[config.mk]
export PLATFORM = asap7
export DESIGN_NAME = regfile_arbiter
export DESIGN_NICKNAME = d
export VERILOG_FILES = /design/src/rtl/regfile_arbiter.sv
export SDC_FILE = /design/constraint.sdc
export NUM_CORES = 1
export LEC_CHECK = 0
export BUFFER_PORTS_ARGS = -buffer_cell BUFx2_ASAP7_75t_R
export CORE_MARGIN = 1.2
export CORE_UTILIZATION = 50
export CORNER = WC
export DETAILED_ROUTE_END_ITERATION = 12
export GPL_TIMING_DRIVEN = 0
export PLACE_DENSITY = 0.88
export SLEW_MARGIN = 15
export SYNTH_ARGS = -nofsm -noshare
export SYNTH_HDL_FRONTEND = slang
export SYNTH_SLANG_ARGS = --single-unit
[constraint.sdc]
# times in ps, capacitances in fF
create_clock -name clk -period 950 [get_ports clk]
set_clock_uncertainty 5 [all_clocks]
set_input_delay 142.5 -clock clk [delete_from_list [all_inputs] [get_ports clk]]
set_output_delay 142.5 -clock clk [all_outputs]
set_load 0.5 [all_outputs]
[src/rtl/regfile_arbiter.sv]
// Two-requester (core, debug) front end for a 2-read/1-write register file.
// Reads take one register-file cycle; writes hold address/data around a one-cycle write pulse.
module regfile_arbiter #(
  parameter int DATA_W = 16,
  parameter int ADDR_W = 5
) (
  input  logic                  clk,
  input  logic                  rst,
  input  logic [1:0]            reqValid,
  output logic [1:0]            reqReady,
  input  logic [1:0]            reqWe,
  input  logic [2*ADDR_W-1:0]   reqAddrA,
  input  logic [2*ADDR_W-1:0]   reqAddrB,
  input  logic [2*ADDR_W-1:0]   reqAddrD,
  input  logic [2*DATA_W-1:0]   reqData,
  output logic [1:0]            rspValid,
  output logic [DATA_W-1:0]     rspA,
  output logic [DATA_W-1:0]     rspB,
  output logic [ADDR_W-1:0]     regAddrA,
  output logic [ADDR_W-1:0]     regAddrB,
  output logic [ADDR_W-1:0]     regAddrD,
  output logic                  regReA,
  output logic                  regReB,
  output logic                  regWeD,
  input  logic [DATA_W-1:0]     busA,
  input  logic [DATA_W-1:0]     busB,
  output logic [DATA_W-1:0]     busD
);

  typedef enum logic [2:0] {
    IDLE,
    READ,
    WR_SETUP,
    WR_PULSE,
    WR_HOLD,
    RESP
  } StateT;

  StateT state;
  logic  lastGrant;
  logic  grantSel;

  logic              grantCore;
  logic              grantDbg;
  logic              sel;
  logic              selWe;
  logic [ADDR_W-1:0] selA;
  logic [ADDR_W-1:0] selB;
  logic [ADDR_W-1:0] selD;
  logic [DATA_W-1:0] selData;

  // Round-robin pick (lastGrant = 1 means debug won last) and the chosen requester's fields.
  always_comb begin
    grantCore = reqValid[0] && (!reqValid[1] || lastGrant);
    grantDbg  = reqValid[1] && !grantCore;
    sel       = grantDbg;
    selWe     = sel ? reqWe[1] : reqWe[0];
    selA      = sel ? reqAddrA[ADDR_W +: ADDR_W] : reqAddrA[0 +: ADDR_W];
    selB      = sel ? reqAddrB[ADDR_W +: ADDR_W] : reqAddrB[0 +: ADDR_W];
    selD      = sel ? reqAddrD[ADDR_W +: ADDR_W] : reqAddrD[0 +: ADDR_W];
    selData   = sel ? reqData[DATA_W +: DATA_W] : reqData[0 +: DATA_W];
    reqReady  = 2'b00;
    if (state == IDLE && !rst) begin
      reqReady = {grantDbg, grantCore};
    end
  end

  // The output registers double as the latched request; the requester is free after accept.
  always_ff @(posedge clk) begin
    if (rst) begin
      state     <= IDLE;
      lastGrant <= 1'b1;
      grantSel  <= 1'b0;
      rspValid  <= 2'b00;
      rspA      <= '0;
      rspB      <= '0;
      regAddrA  <= '0;
      regAddrB  <= '0;
      regAddrD  <= '0;
      regReA    <= 1'b0;
      regReB    <= 1'b0;
      regWeD    <= 1'b0;
      busD      <= '0;
    end else begin
      case (state)
        IDLE: begin
          if (grantCore || grantDbg) begin
            lastGrant <= sel;
            grantSel  <= sel;
            if (!selWe) begin
              state    <= READ;
              regReA   <= 1'b1;
              regReB   <= 1'b1;
              regAddrA <= selA;
              regAddrB <= selB;
            end else if (selD != '0) begin
              state    <= WR_SETUP;
              regAddrD <= selD;
              busD     <= selData;
            end else begin
              state    <= RESP;
              rspValid <= {sel, ~sel};
              rspA     <= '0;
              rspB     <= '0;
            end
          end
        end
        READ: begin
          // Register 0 reads as zero whatever the bus carries.
          rspA     <= (regAddrA == '0) ? '0 : busA;
          rspB     <= (regAddrB == '0) ? '0 : busB;
          rspValid <= {grantSel, ~grantSel};
          regReA   <= 1'b0;
          regReB   <= 1'b0;
          regAddrA <= '0;
          regAddrB <= '0;
          state    <= RESP;
        end
        WR_SETUP: begin
          regWeD <= 1'b1;
          state  <= WR_PULSE;
        end
        WR_PULSE: begin
          regWeD <= 1'b0;
          state  <= WR_HOLD;
        end
        WR_HOLD: begin
          regAddrD <= '0;
          busD     <= '0;
          rspValid <= {grantSel, ~grantSel};
          rspA     <= '0;
          rspB     <= '0;
          state    <= RESP;
        end
        RESP: begin
          rspValid <= 2'b00;
          rspA     <= '0;
          rspB     <= '0;
          state    <= IDLE;
        end
        default: begin
          state <= IDLE;
        end
      endcase
    end
  end

endmodule

[asap7_excerpts/config.mk]
# Excerpt of asap7/config.mk
# The design's config.mk overrides what is set with ?=.
export DONT_USE_CELLS          = *x1p*_ASAP7* *xp*_ASAP7*
export DONT_USE_CELLS          += SDF* ICG*
export IO_PLACER_H             ?= M4
export IO_PLACER_V             ?= M5
export MIN_ROUTING_LAYER       ?= M2
export MIN_CLK_ROUTING_LAYER   ?= M4
export MAX_ROUTING_LAYER       ?= M7
[asap7_excerpts/tech.lef]
# Excerpt of asap7/lef/asap7_tech_1x_201209.lef
LAYER M1
  TYPE ROUTING ;
  DIRECTION VERTICAL ;
  PITCH 0.036 ;
  WIDTH 0.018 ;
END M1
LAYER M2
  TYPE ROUTING ;
  DIRECTION HORIZONTAL ;
  WIDTH 0.018 ;
  PITCH 0.045 0.036 ;
END M2
LAYER M3
  TYPE ROUTING ;
  DIRECTION VERTICAL ;
  PITCH 0.036 ;
  WIDTH 0.018 ;
END M3
LAYER M4
  TYPE ROUTING ;
  DIRECTION HORIZONTAL ;
  PITCH 0.048 ;
  WIDTH 0.024 ;
END M4
LAYER M5
  TYPE ROUTING ;
  DIRECTION VERTICAL ;
  PITCH 0.048 ;
  WIDTH 0.024 ;
END M5
LAYER M6
  TYPE ROUTING ;
  DIRECTION HORIZONTAL ;
  PITCH 0.064 ;
  WIDTH 0.032 ;
END M6
LAYER M7
  TYPE ROUTING ;
  DIRECTION VERTICAL ;
  PITCH 0.064 ;
  WIDTH 0.032 ;
  TYPE ROUTING ;
  DIRECTION VERTICAL ;
END M7
# Excerpt of asap7/lef/asap7sc7p5t_28_R_1x_220121a.lef
SITE asap7sc7p5t
  CLASS CORE ;
  SIZE 0.054 BY 0.270 ;
END asap7sc7p5t
[asap7_excerpts/setRC.tcl]
# Excerpt of asap7/setRC.tcl
# Resistance in kohm and capacitance in fF, per um of wire. Final timing uses extracted values instead.
set_layer_rc -layer M2 -resistance 4.62311E-02 -capacitance 1.84542E-01
set_layer_rc -layer M3 -resistance 3.63251E-02 -capacitance 1.53955E-01
set_layer_rc -layer M4 -resistance 2.03083E-02 -capacitance 1.89434E-01
set_layer_rc -layer M5 -resistance 1.93005E-02 -capacitance 1.71593E-01
set_layer_rc -layer M6 -resistance 1.18619E-02 -capacitance 1.76146E-01
set_layer_rc -layer M7 -resistance 1.25311E-02 -capacitance 1.47030E-01
set_wire_rc -signal -resistance 3.23151E-02 -capacitance 1.73323E-01
set_wire_rc -clock -resistance 5.13971E-02 -capacitance 1.44549E-01
[asap7_excerpts/cells.lib]
/* Excerpt of the cell library that the flow read, with its values unchanged. Cells: for some kinds
   of gate, the type with the most instances after synthesis of run 1. It also covers part of the
   worst setup path after layout of run 1. Some of that path's arcs have their delay table, with
   only the index points near the path's slews and loads. All files have the units and conditions of
   the first. Other cells, attributes and tables are omitted. */
/* asap7/lib/NLDM/asap7sc7p5t_AO_RVT_SS_nldm_211120.lib.gz */
library (asap7sc7p5t_AO_RVT_SS_nldm_211120) {
  delay_model : table_lookup;
  capacitive_load_unit (1,ff);
  leakage_power_unit : "1pW";
  time_unit : "1ps";
  voltage_unit : "1V";
  input_threshold_pct_fall : 50;
  input_threshold_pct_rise : 50;
  nom_temperature : 100;
  nom_voltage : 0.63;
  output_threshold_pct_fall : 50;
  output_threshold_pct_rise : 50;
  slew_lower_threshold_pct_fall : 10;
  slew_lower_threshold_pct_rise : 10;
  slew_upper_threshold_pct_fall : 90;
  slew_upper_threshold_pct_rise : 90;
  operating_conditions (PVT_0P63V_100C) {
    process : 1;
    temperature : 100;
    voltage : 0.63;
  }
  cell (AO21x1_ASAP7_75t_R) {
    area : 0.08748;
    leakage_power () {
      value : 1595.57;
    }
    pin (Y) {
      direction : output;
      function : "(A1 * A2) + (B)";
    }
    pin (A1) {
      direction : input;
      capacitance : 0.514506;
    }
    pin (A2) {
      direction : input;
      capacitance : 0.528252;
    }
    pin (B) {
      direction : input;
      capacitance : 0.529141;
    }
  }
}
/* asap7/lib/NLDM/asap7sc7p5t_INVBUF_RVT_SS_nldm_220122.lib.gz */
library (asap7sc7p5t_INVBUF_RVT_SS_nldm_211120) {
  lu_table_template (delay_template_7x7_x1) {
    variable_1 : input_net_transition;
    variable_2 : total_output_net_capacitance;
  }
  cell (BUFx2_ASAP7_75t_R) {
    area : 0.0729;
    leakage_power () {
      value : 1885.9;
    }
    pin (Y) {
      direction : output;
      function : "A";
      timing () {
        related_pin : "A";
        timing_sense : positive_unate;
        timing_type : combinational;
        cell_rise (delay_template_7x7_x1) {
          index_1 ("10, 20, 40");
          index_2 ("1.44, 2.88, 5.76, 11.52");
          values ( \
            "26.3042, 31.6256, 41.1868, 59.9505", \
            "29.897, 35.1704, 44.8399, 63.53", \
            "36.702, 41.9959, 51.6744, 70.2806" \
          );
        }
      }
    }
    pin (A) {
      direction : input;
      capacitance : 0.5065;
    }
  }
  cell (INVx1_ASAP7_75t_R) {
    area : 0.04374;
    leakage_power () {
      value : 707.158;
    }
    pin (Y) {
      direction : output;
      function : "!A";
    }
    pin (A) {
      direction : input;
      capacitance : 0.578766;
    }
  }
}
/* asap7/lib/NLDM/asap7sc7p5t_OA_RVT_SS_nldm_211120.lib.gz */
library (asap7sc7p5t_OA_RVT_SS_nldm_211120) {
  lu_table_template (delay_template_7x7_x1) {
    variable_1 : input_net_transition;
    variable_2 : total_output_net_capacitance;
  }
  cell (OA21x2_ASAP7_75t_R) {
    area : 0.10206;
    pin (Y) {
      direction : output;
      function : "(A1 * B) + (A2 * B)";
      timing () {
        related_pin : "A1";
        timing_sense : positive_unate;
        timing_type : combinational;
        cell_rise (delay_template_7x7_x1) {
          index_1 ("40, 80, 160, 320");
          index_2 ("1.44, 2.88, 5.76, 11.52");
          values ( \
            "41.7221, 47.4843, 57.5448, 76.5011", \
            "52.1148, 57.9889, 68.2096, 87.2238", \
            "66.5878, 72.7347, 82.9906, 102.009", \
            "86.1749, 92.9303, 103.567, 122.737" \
          );
        }
      }
    }
    pin (A1) {
      direction : input;
      capacitance : 0.513005;
    }
    pin (A2) {
      direction : input;
      capacitance : 0.542924;
    }
    pin (B) {
      direction : input;
      capacitance : 0.531608;
    }
  }
}
/* asap7/lib/NLDM/asap7sc7p5t_SEQ_RVT_SS_nldm_220123.lib */
library (asap7sc7p5t_SEQ_RVT_SS_nldm_220123) {
  lu_table_template (delay_template_7x7) {
    variable_1 : input_net_transition;
    variable_2 : total_output_net_capacitance;
  }
  cell (DFFHQNx1_ASAP7_75t_R) {
    area : 0.2916;
    leakage_power () {
      value : 3148.24;
    }
    pin (QN) {
      direction : output;
      function : "IQN";
      timing () {
        related_pin : "CLK";
        timing_sense : non_unate;
        timing_type : rising_edge;
        cell_rise (delay_template_7x7) {
          index_1 ("20, 40");
          index_2 ("2.88, 5.76, 11.52");
          values ( \
            "94.5251, 115.641, 153.635", \
            "101.323, 122.435, 160.434" \
          );
        }
      }
    }
    pin (CLK) {
      direction : input;
      capacitance : 0.446638;
    }
    pin (D) {
      direction : input;
      capacitance : 0.524726;
    }
    ff (IQN,IQNN) {
      clocked_on : "CLK";
      next_state : "!D";
    }
  }
}
/* asap7/lib/NLDM/asap7sc7p5t_SIMPLE_RVT_SS_nldm_211120.lib.gz */
library (asap7sc7p5t_SIMPLE_RVT_SS_nldm_211120) {
  lu_table_template (delay_template_7x7_x1) {
    variable_1 : input_net_transition;
    variable_2 : total_output_net_capacitance;
  }
  cell (AND3x1_ASAP7_75t_R) {
    area : 0.08748;
    pin (Y) {
      direction : output;
      function : "(A * B * C)";
      timing () {
        related_pin : "C";
        timing_sense : positive_unate;
        timing_type : combinational;
        cell_rise (delay_template_7x7_x1) {
          index_1 ("20, 40, 80");
          index_2 ("0.72, 1.44");
          values ( \
            "37.4584, 43.3285", \
            "41.2338, 47.1267", \
            "47.3412, 53.3992" \
          );
        }
      }
    }
    pin (A) {
      direction : input;
      capacitance : 0.548668;
    }
    pin (B) {
      direction : input;
      capacitance : 0.511133;
    }
    pin (C) {
      direction : input;
      capacitance : 0.510343;
    }
  }
}
# After elaboration in Yosys (flattened, before gate mapping)
# Index checks and enable logic that the tools add are counted.
[totals]
reg_bits = 72
input_bits = 100
output_inout_bits = 70
wordCells = 87
[classes]
eq_ne = 10
n_mux = 39
bitwise = 2
reduce_logical = 24
[op_table]
columns = ["operator", "n"]
rows = [
  ["16-bit 2-to-1 mux", 9],
  ["16-bit one-hot mux with 3 select lines", 2],
  ["5-bit 2-to-1 mux", 10],
  ["16-bit one-hot mux with 2 select lines", 1],
  ["5-bit one-hot mux with 2 select lines", 3],
  ["3-bit one-hot mux with 4 select lines", 1],
  ["4-bit AND reduction", 3],
  ["5-bit zero test", 2],
  ["3-bit 2-to-1 mux", 3],
  ["2-bit 2-to-1 mux", 4],
  ["3-bit by 2-bit == test with 1-bit output (second input constant)", 2],
  ["3-bit == test (second input constant)", 2],
  ["2-bit != test (second input constant)", 3],
  ["2-bit one-hot mux with 3 select lines", 1],
  ["2-bit nonzero test", 3],
  ["3-bit nonzero test", 2],
  ["5-bit nonzero test", 1],
  ["2-bit by 1-bit != test with 1-bit output (second input constant)", 2],
  ["1-bit one-hot mux with 2 select lines", 2],
  ["2-bit OR reduction", 2],
  ["3-bit by 1-bit == test with 1-bit output (second input constant)", 1],
  ["1-bit logical AND", 3],
  ["1-bit zero test", 3],
  ["3-bit zero test", 1],
  ["5 further kinds", 9],
]

# Depth between registers and ports, before layout
# Gate-level depths: netlist of run 1.
[depth]
word_depth = 11
depth_mapped = 10

# Worst setup path before layout of run 1
# No wires, ideal clock.
[synth_timing]
path_type = "input to register"
startpoint = "input port reqValid[1]"
endpoint = "register rspA[10]"
setup_ps = 26.8
arrival_ps = 489.1
required_time_ps = 918.2
setup_slack_ps = 429.0
stages = 8
path_cell_list = "BUFx6f OA211x2 OR4x1 NAND2x2 BUFx2 AO221x1 OA211x2 BUFx6f"
[synth_between]
elab_chain_len = 9
elab_cells_between_ends = 13
classes_between = "eq/ne (3); mux (2); reduce/logical (8)"
[synth_lines]
columns = ["item", "line_no", "text"]
rows = [
  ["start: declaration", "9", "input logic [1:0] reqValid,"],
  ["1-bit zero test", "54", "grantCore = reqValid[0] && (!reqValid[1] || lastGrant);"],
  ["1-bit logical OR", "54", ""],
  ["1-bit logical AND", "54", ""],
  ["1-bit zero test", "55", "grantDbg = reqValid[1] && !grantCore;"],
  ["1-bit logical AND", "55", ""],
  ["5-bit 2-to-1 mux", "60", "selD = sel ? reqAddrD[ADDR_W +: ADDR_W] : reqAddrD[0 +: ADDR_W];"],
  ["5-bit nonzero test", "96", "end else if (selD != '0) begin"],
  ["2-bit != test (no source line)", "n/a", ""],
  ["4-bit AND reduction (no source line) *", "n/a", ""],
  ["end signal: assignment", "110", "rspA <= (regAddrA == '0) ? '0 : busA;"],
  ["end: declaration", "17", "output logic [DATA_W-1:0] rspA,"],
]
# Every way passes the cells marked *; elsewhere a longest branch is shown, timed or not.
# A chain may end at the register's enable or synchronous reset.

# Worst setup path after layout of run 1
[layout_timing]
startpoint = "register lastGrant"
endpoint = "output port reqReady[1]"
[layout_between]
elab_chain_len = 5
[layout_lines]
columns = ["item", "line_no", "text"]
rows = [
  ["start: declaration", "40", "logic lastGrant;"],
  ["start signal: assignment", "88", "lastGrant <= sel;"],
  ["1-bit logical OR", "54", ""],
  ["1-bit logical AND", "54", ""],
  ["1-bit zero test", "55", ""],
  ["1-bit logical AND", "55", ""],
  ["2-bit 2-to-1 mux", "63", "if (state == IDLE && !rst) begin"],
  ["end: declaration", "10", "output logic [1:0] reqReady,"],
]
# No other way between the ends.

# The excerpt's cells in the synthesized netlist of run 1
[synth_cell_usage]
columns = ["cell_type", "n", "total_area_um2"]
rows = [
  ["INVx1", 74, 3.237],
  ["DFFHQNx1", 72, 20.995],
  ["AO21x1", 61, 5.336],
  ["BUFx2", 39, 2.843],
  ["AND3x1", 10, 0.875],
  ["OA21x2", 8, 0.816],
  ["other types (21)", 258, 29.102],
  ["all cells", 522, 63.204],
]

# Cell delays on the worst setup path of the routed design of run 1
# Loads are pin plus wire capacitance. Wire resistance can move a delay away from a plain table lookup.
[layout_launch]
path_type = "register to output"
launch_clk_at_ps = 90.3
[layout_arcs]
columns = ["cell_type", "arc", "edge_in_out", "wire_delay_in_ps", "in_slew_ps", "fanout", "load_cap_fF", "cell_delay_ps"]
rows = [
  ["DFFHQNx1", "CLK->QN", "rise->rise", 0.0, 33.2, 8, 5.31, 116.6],
  ["OA21x2", "A1->Y", "rise->rise", 0.3, 93.9, 5, 4.08, 64.6],
  ["BUFx2", "A->Y", "rise->rise", 0.2, 39.7, 10, 6.48, 53.3],
  ["AND3x1", "C->Y", "rise->rise", 0.6, 53.5, 1, 0.64, 42.7],
  ["BUFx2", "A->Y", "rise->rise", 0.0, 20.4, 1, 0.80, 27.7],
]
[layout_path_end]
arrival_ps = 396.4
required_time_ps = 802.5
setup_slack_ps = 406.1

==> reports/qor.yml, run 1 <==
flow_run:
  maxCapViolCount: 0
outcome:
  outcome: "finished, final reports clean"
timing:
  hold_viol: 0
  grt_setup_unrepaired: "false"
  maxSlewViolCount: 0
  setup-tns-final_ps: 0
  finalSetupViolations: 0
  max-slew-margin-rel_pct: 70.1
  clock.fmax_ghz: 1.84
  min_period_ps: 544
  fin_crit_sh_pct: 57.3
  worst-slew-pin-transition_ps: 95.8
floorplanning:
  fp.dieArea_um2: 186
  ioPinCount: 170
  floorplan.initialDensity_pct: 51.1
  rows: 41
  coreArea_um2: 124
  die_w_um: 13.6
  die_h_um: 13.6
routing:
  wl_m2_um: 548
  routed-wl-m4_um: 171
  wirelength_mm: 1.50
  drtIter0Drc: 128
  m3_length_um: 678
  vias: 5399
  ant_nets: 0
  first_pass_iters: 5
  wl_per_cell_um: 1.90
  via_per_inst: 6.85
  drc_errors: 0
worst_setup_path:
  cp_max_fo: 10
  cp.arrival_ps: 396
  critPathLaunchType: "register"
  critical_path_class: "reg2out"
  required_ps: 803
  r2r_slack_ps: 439
  endpoint_kind: "output pin"
placed_design:
  hpwl_mm: 1.20
  dp_cells: 772
  place_area_um2: 77.8
  gp_congestion: 0.564
  io_buffers: 168
pwr:
  total_power_mw: 0.278
  vdd_drop_max_mv: 1.96
  power_density_nw_per_um2: 3490
  leakagePower_nw: 1110
layout:
  final_cells: 788
  fin_area_um2: 79.6
  drive_above_1_share_pct: 49.3
  final_cell_mix: "208 x BUFx2, 74 x INVx1, 72 x DFFHQNx1"
  n_antenna_cell: 0
  nets: 801
  syn2layout_area_growth_pct: 25.9
  final_common_cell: "BUFx2"
grt:
  grt_max_degree: 12
  grtUsageTotal_pct: 9.63
  grt_overflow: 0
  grt_pass1_wl_mm: 2.31
  grt_pass1_vias: 5167
yosys:
  synth-seq-cells: 72
  synth_comb_area_leader: "compound AO/OA/AOI/OAI gates"
  synth-adder-area-share_pct: 0.208
  synthesis.area_um2: 63.2
  synthCells: 522
  ys_warn_count: 1
  synth-compound-area-share_pct: 27.7
  yosysSeqAreaShare_pct: 33.2
  synth_simple_gate_area_share_pct: 20.0
  synth_area_per_cell_um2: 0.121
  synth_cell_types: 27
  synth-xor-area-share_pct: 0.254
  syn-num-nets: 622
cts:
  cts_resized: 0
  cts.sinks: 72
  ctsHoldBuffers: 0
  clock-root-buffer: "BUFx4"
  insertion_delay_ps: 91
  h-tree-depth: 3
  clkTransAtPathRegs_ps: 33
  cts_tree: "done"
  clock_path_buffers: 2
  numCtsBuffers: 9
  post_cts.repair.setup_buffers: 0
min_path:
  hold_class: "reg2reg"
through the flow:
| stage | util (%) | hold WS (ps) | setup slack, ps |
|---|---|---|---|
| final | 64.3 | 92.0 | 406 |
| after global routing | 64.3 | 97.3 | 386 |
| after CTS | 64.3 | 92.5 | 406 |
| after detailed placement | 62.9 | 91.5 | 365 |
| after global placement | 62.9 | 91.6 | 370 |
| after floorplan | - | 89.2 | 429 |
final timing paths:
check | startpoint | endpoint | depth (start not counted)
worst min-delay path | regAddrA[0] | regAddrA[0] | 2
worst max register to register | lastGrant | rspB[11] | 8
worst min register to register | regAddrA[0] | regAddrA[0] | 2
worst max-delay path | lastGrant | reqReady[1] | 4
cells by family after synthesis:
| group | after synthesis |
|---|---|
| compound gates | 158 |
| xor+xnor | 1 |
| fa+ha+maj | 1 |
| buf+inv | 154 |
| flops | 72 |
| simple gates | 136 |
cell usage after synthesis:
cell type  instances  area share, %
BUFx2             39            4.5
OA21x2             8            1.3
AND5x1             2           0.37
OA211x2           37            6.8
INVx1             74            5.1
NAND2x1           14            1.9
MAJx2              1           0.21
AOI211x1           1           0.28
DFFHQNx1          72             33
BUFx6f            37            8.5
AO221x1           32            7.4
OR3x1             13            1.8
AND4x1            23            3.7
AND3x1            10            1.4
NAND2x2            3           0.69
AOI21x1           16            3.0
BUFx3              2           0.28
INVx3              1           0.12
OR4x1              6           0.97
NOR2x1            31            4.3
AO32x1             3           0.55
INVx2              1          0.092
XOR2x2             1           0.25
AND2x4             1           0.23
AND2x2            32            4.4
AO21x1            61            8.4
OR2x2              1           0.14
layout make-up:
class,count,area [um2]
fill,681,44.2
multi-input combinational,296,30.4
clock buffer,15,1.66
clock inverter,1,0.0729
inverter,76,3.37
timing repair buffer,168,12.2
tap,82,2.39
sequential,72,21.0
buffer,78,8.41
state kept, by name, summed over array words and instances (netlist names):
| register | flops |
|---|---|
| state | 3 |
| regAddrA | 5 |
| grantSel | 1 |
| regAddrD | 5 |
| regWeD | 1 |
| regReB | 1 |
| busD | 16 |
| rspB | 16 |
| rspValid | 2 |
| rspA | 16 |
| regAddrB | 5 |
| lastGrant | 1 |
power by group:
part	internal, mW	switching [mW]	total (mW)
sequential	0.0963	0.00651	0.103
combinational	0.0722	0.0537	0.127
clock	0.0238	0.0238	0.0477
total	0.192	0.0841	0.278
metal layers:
metal / up-vias / part of all wire (%) / track usage, %
M7: - / 0 / 0
M6: 0 / 0 / 0
M5: 0 / 6.8 / 4.34
M4: 107 / 11 / 3.20
M3: 418 / 45 / 18.7
M2: 2747 / 37 / 20.9
M1: 2127 / - / -
worst max-delay path: stages (launching register included):
cell	delay, ps
DFFHQNx1	117
OA21x2	65
BUFx2	53
AND3x1	43
BUFx2	28
Note: power is estimated with default switching activity, not from simulation.
==> run 2: changes to the inputs <==
--- a/config.mk
+++ b/config.mk
@@ -5,13 +5,14 @@
 export SDC_FILE = /design/constraint.sdc
 export NUM_CORES = 1
 export LEC_CHECK = 0
+export ABC_AREA = 1
 export BUFFER_PORTS_ARGS = -buffer_cell BUFx2_ASAP7_75t_R
 export CORE_MARGIN = 1.2
-export CORE_UTILIZATION = 50
+export CORE_UTILIZATION = 47
 export CORNER = WC
 export DETAILED_ROUTE_END_ITERATION = 12
 export GPL_TIMING_DRIVEN = 0
-export PLACE_DENSITY = 0.88
+export PLACE_DENSITY = 0.87
 export SLEW_MARGIN = 15
 export SYNTH_ARGS = -nofsm -noshare
 export SYNTH_HDL_FRONTEND = slang
==> constraint.sdc (replaced) <==
# times in ps, capacitances in fF
create_clock -name clk -period 464 [get_ports clk]
set_clock_uncertainty 5 [all_clocks]
set_input_delay 69.6 -clock clk [delete_from_list [all_inputs] [get_ports clk]]
set_output_delay 69.6 -clock clk [all_outputs]
set_load 0.5 [all_outputs]
==> run 2 against run 1 <==
Effect of this change: cell count is 4.2% higher; power grew to 2.7 times the previous value; die area is 3.8% higher; largest cell class unchanged; largest power group unchanged.
==> reports/qor.yml, run 2 <==
outcome:
  outcome: "finished, final reports clean"
floorplanning:
  rows: 42
  fp.dieArea_um2: 193
  ioPinCount: 170
  die_h_um: 13.9
  coreArea_um2: 130
  die_w_um: 13.9
  floorplan.initialDensity_pct: 47.9
pwr:
  p_switching_mw: 0.309
  combPwrFrac_pct: 57.3
  p_seq_share_pct: 29.3
  p_sw_share_pct: 40.9
  leakagePower_nw: 1000
  power_density_nw_per_um2: 9440
  vdd_drop_max_mv: 3.38
  total_power_mw: 0.756
  p_int_mw: 0.446
  clock_power_share_pct: 13.4
worst_setup_path:
  r2r-end: "rspA[5]"
  reg2reg_depth: 12
  required_ps: 526
  r2r_slack_ps: 14
  r2r_start: "lastGrant"
  critPathLaunchType: "register"
  cp_max_fo: 10
  critical_path_class: "reg2reg"
  cp.arrival_ps: 512
  endpoint_kind: "register"
min_path:
  hold_class: "in2reg"
  holdPathStages: 4
  hold_start: "busA[10]"
  whs_endpoint: "rspA[10]"
timing:
  clock.fmax_ghz: 2.22
  fin_crit_sh_pct: 97.1
  min_period_ps: 450
  setup_ws_ps: 13.6
  maxSlewViolCount: 0
  worst-slew-pin-transition_ps: 106
  finalSetupViolations: 0
  max-slew-margin-rel_pct: 67.0
  hold_viol: 0
yosys:
  synth_cell_types: 26
  synthesis.area_um2: 62.2
  syn-num-nets: 644
  synth-seq-cells: 72
  synthTopCellsByArea: "DFFHQNx1 34%, AOI21x1 11%, OAI21x1 11%, INVx1 8.2%, NAND2x1 5.2%"
  yosysSeqAreaShare_pct: 33.8
  synthArstFlopShare_pct: 0
  synth_area_per_cell_um2: 0.114
  synth_area_leader_cell: "DFFHQNx1"
  synth_common_cells: "117 x INVx1, 72 x DFFHQNx1, 60 x AOI21x1, 59 x OAI21x1, 37 x NAND2x1"
  synthCells: 544
  ys_warn_count: 1
  yosysMostFrequentCell: "INVx1"
  ys.flop_type: "DFFHQNx1"
  yosys.area.top_type_share_pct: 33.8
grt:
  grt_overflow: 0
  grtUsageTotal_pct: 9.06
  grt_max_degree: 20
  grt_pass1_wl_mm: 2.28
  grt_pass1_vias: 5082
layout:
  largestRegisters: "busD (16), rspA (16), rspB (16)"
  n_antenna_cell: 0
  fillers: 687
  drive_above_1_share_pct: 43.0
  final_cells: 821
  syn2layout_area_growth_pct: 28.9
  final_util_pct: 61.7
  nets: 832
  final_cell_mix: "197 x BUFx2, 116 x INVx1, 72 x DFFHQNx1"
  final_common_cell: "BUFx2"
cts:
  cts_tree: "done"
  clock_path_buffers: 2
  numCtsBuffers: 9
  cts.sinks: 72
  clock-root-buffer: "BUFx4"
  clkTransAtPathRegs_ps: 36
  h-tree-depth: 3
  insertion_delay_ps: 92
routing:
  vias: 5099
  via_per_inst: 6.21
  drtIter0Drc: 75
  drc_errors: 0
  wirelength_mm: 1.42
  first_pass_iters: 2
  wl_per_cell_um: 1.73
  ant_nets: 0
flow_run:
  maxCapViolCount: 0
placed_design:
  hpwl_mm: 1.18
  dp_cells: 797
  gp_congestion: 0.553
  dp_worst_setup_slack_ps: -36.1
  io_buffers: 169
[run 2: changes by cell type in the layout (fill, tap and decap cells not counted), sizes merged, moves of 4 or more]
cell / delta
BUF: -34
AND4: -23
OR2: +17
OA211: -20
NOR2: -25
NAND3: +4
OAI21: +59
INV: +46
OR3: +22
AO21: -37
AO221: -32
AOI21: +44
OR4: -6
NAND2: +21
[run 2: logic make-up after synthesis]
kind of cell | share of synthesized area (%)
simple gates | 21.6
compound gates | 30.1
flops | 33.8
buf+inv | 14.5
[run 2: how the worst max path moves through the flow]
stage	from	to	slack (ps)
after global routing	lastGrant	rspA[5]	-2
final	lastGrant	rspA[5]	14
after detailed placement	reqValid[0]	rspA[5]	-36
after floorplan	lastGrant	rspA[15]	35
after global placement	reqValid[0]	rspB[12]	-27
after CTS	lastGrant	busD[12]	3
[run 2: final cells by class]
type	count	area [um2]	area share (%)
Buffer	36	3.76	4.69
Clock buffer	13	1.56	1.95
Clock inverter	3	0.248	0.309
Inverter	120	5.35	6.68
Multi-Input combinational cell	315	32.6	40.7
Sequential cell	72	21.0	26.2
Tap cell	84	2.45	3.06
Timing Repair Buffer	178	13.2	16.4
[run 2: worst max-delay path, stage by stage, from the launching register on]
cell	delay, ps
DFFHQNx1	95
INVx2	25
AOI21x1	22
BUFx6f	38
NAND2x2	21
NAND2x1	19
NAND3x1	34
BUFx3	36
OAI21x1	23
INVx4	23
BUFx6f	36
OAI21x1	20
AOI21x1	20
[run 2: power by group through the flow]
| stage | Clock, mW | Sequential [mW] | Combinational, mW |
|---|---|---|---|
| after floorplan | 0 | 0.226 | 0.339 |
| after global placement | 0 | 0.228 | 0.416 |
| after detailed placement | 0 | 0.228 | 0.421 |
| after CTS | 0.102 | 0.222 | 0.432 |
| after global routing | 0.107 | 0.223 | 0.457 |
| final | 0.101 | 0.222 | 0.434 |
[run 2: per-layer routing]
layer | part of all wire, % | up-vias | wire (um) | track usage [%]
M4 | 11 | 90 | 158 | 3.27
M2 | 36 | 2578 | 517 | 19.2
M6 | 0 | 0 | 0 | 0
M7 | 0 | - | 0 | 0
M3 | 46 | 338 | 648 | 17.2
M5 | 6.7 | 0 | 95 | 4.91
M1 | - | 2093 | - | -
[run 2: what timing repair did]
action | 4_1_cts | 5_1_grt
hold buffers | 0 | 0
cloned | 1 | 0
setup buffers | 6 | 2
resized for setup | 8 | 8
hold endpoints to repair | 0 | 0
pin swaps | 4 | 6
endpoints found under the setup margin | 52 | 23
[run 2: per-stage QoR]
| step | instance area, um2 | TNS, ps | hold slack [ps] |
|---|---|---|---|
| 6_report | 80.1 | 0 | 18.0 |
| 5_1_grt | 80.1 | -8.10 | 13.9 |
| 4_1_cts | 79.4 | 0 | 15.4 |
| 3_5_place_dp | 76.9 | -1522 | 87.6 |
| 3_3_place_gp | 76.9 | -1158 | 86.9 |
| 2_1_floorplan | 62.2 | 0 | 86.7 |
==> run 3: changes to the inputs <==
--- a/config.mk
+++ b/config.mk
@@ -5,7 +5,7 @@
 export SDC_FILE = /design/constraint.sdc
 export NUM_CORES = 1
 export LEC_CHECK = 0
-export ABC_AREA = 1
+export ABC_AREA = 0
 export BUFFER_PORTS_ARGS = -buffer_cell BUFx2_ASAP7_75t_R
 export CORE_MARGIN = 1.2
 export CORE_UTILIZATION = 47
==> run 3 against run 2 <==
Effect of this change: the flow now finishes with violations (setup timing); via count grew 4.5%; cell count shrank 5.5%; fmax shrank 4.0%; combinational power shrank 45%; flip-flop and latch count is the same; largest power group unchanged.
==> reports/qor.yml, run 3 (same netlist as run 1, synthesis figures left out) <==
outcome:
  outcome: "complete, but fails checks"
  violations: "setup timing"
grt:
  grt_pass1_vias: 5261
  grt_pass1_wl_mm: 2.45
  grt_overflow: 0
  grt_max_degree: 11
  grtUsageTotal_pct: 9.66
layout:
  final_cells: 776
  nets: 790
  final_cell_mix: "209 x BUFx2, 73 x INVx1, 72 x DFFHQNx1"
  drive_above_1_share_pct: 48.8
  syn2layout_area_growth_pct: 22.0
  final_common_cell: "BUFx2"
  n_antenna_cell: 0
  largestRegisters: "busD (16), rspA (16), rspB (16)"
  fin_area_um2: 77.1
worst_setup_path:
  cp.arrival_ps: 535
  required_ps: 530
  endpoint_kind: "register"
  critPathLaunchType: "register"
  critical_path_class: "reg2reg"
  cp_max_fo: 10
cts:
  clkTransAtPathRegs_ps: 33
  insertion_delay_ps: 92
  clock_path_buffers: 2
  numCtsBuffers: 9
  clock-root-buffer: "BUFx4"
  h-tree-depth: 3
  cts.sinks: 72
  cts_tree: "done"
pwr:
  clock_power_share_pct: 16.9
  vdd_drop_max_mv: 2.30
  p_sw_share_pct: 31.0
  p_switching_mw: 0.168
  p_int_mw: 0.373
  power_density_nw_per_um2: 7030
  leakagePower_nw: 993
  combPwrFrac_pct: 44.3
  p_seq_share_pct: 38.9
routing:
  wl_per_cell_um: 2.02
  drc_errors: 0
  wirelength_mm: 1.57
  via_per_inst: 6.86
  vias: 5326
  ant_nets: 0
  drtIter0Drc: 148
  first_pass_iters: 4
floorplanning:
  ioPinCount: 170
  die_w_um: 14.0
  rows: 42
  coreArea_um2: 130
  die_h_um: 14.0
  fp.dieArea_um2: 196
  floorplan.initialDensity_pct: 48.5
timing:
  max-slew-margin-rel_pct: 66.8
  finalSetupViolations: 18
  worst-slew-pin-transition_ps: 106
  maxSlewViolCount: 0
  fin_crit_sh_pct: 101
  min_period_ps: 469
  grt_setup_unrepaired: "true"
  setup_ws_ps: -5.25
  hold_viol: 0
  clock.fmax_ghz: 2.13
placed_design:
  dp_cells: 774
  io_buffers: 168
  gp_congestion: 0.564
  place_area_um2: 77.9
  hpwl_mm: 1.21
flow_run:
  maxCapViolCount: 0
min_path:
  hold_class: "in2reg"
[run 3: worst paths after layout]
path,from,endpoint,slack (ps),cells past startpoint
min reg2reg,regAddrA[4],regAddrA[4],93,2
max reg2reg,lastGrant,busD[8],-5,8
max,lastGrant,busD[8],-5,8
min,reqAddrA[0],regAddrA[0],32,4
[run 3: timing repair]
| action | in CTS | in global routing |
|---|---|---|
| endpoints found under the setup margin | 53 | 56 |
| setup buffers | 15 | 4 |
| gates cloned | 1 | 3 |
| hold buffers | 0 | 0 |
| pin swaps | 15 | 34 |
| resized for setup | 11 | 14 |
[run 3: per-stage QoR]
stage	hold WS, ps	power [mW]	setup TNS (ps)	setup slack, ps	util [%]
global placement	91.7	0.472	-1478	-40.6	59.7
CTS	27.5	0.562	-133	-6.34	60.9
global route	25.9	0.563	-604	-18.1	59.1
floorplan	89.2	0.411	0	3.23	-
finish	31.5	0.542	-60.7	-5.25	59.1
detailed placement	91.4	0.476	-1658	-47.9	59.7
[run 3: area by class of cell]
type                    count  area [um2]
clock buffers              13        1.47
multi-input cells         296        30.5
well taps                  84        2.45
inverters                  76        3.38
plain buffers              45        4.20
flip-flops and latches     72        21.0
repair buffers            190        14.1
fillers                   693        53.3
[run 3: worst max-delay path, cell delays in order, from the launching register on]
cell	delay [ps]
DFFHQNx1	108
INVx2	31
AND4x1	47
OR4x1	43
BUFx2	39
AND3x2	59
BUFx6f	39
AND4x1	46
AO21x1	26
[run 3: per-layer routing]
metal	part of all wire, %	routed length (um)	vias to the layer above	track usage [%]
M4	12	181	110	3.08
M2	35	552	2712	20.4
M1	-	-	2102	-
M5	7.7	121	2	5.25
M6	0	0	2	0
M3	45	709	398	18.7
M7	0	0	-	0
[run 3: power by group through the flow]
| stage | clock (mW) | sequential, mW | combinational (mW) |
|---|---|---|---|
| floorplan | 0 | 0.215 | 0.196 |
| global placement | 0 | 0.217 | 0.256 |
| detailed placement | 0 | 0.217 | 0.259 |
| CTS | 0.0924 | 0.211 | 0.259 |
| global route | 0.0973 | 0.212 | 0.254 |
| finish | 0.0914 | 0.211 | 0.240 |
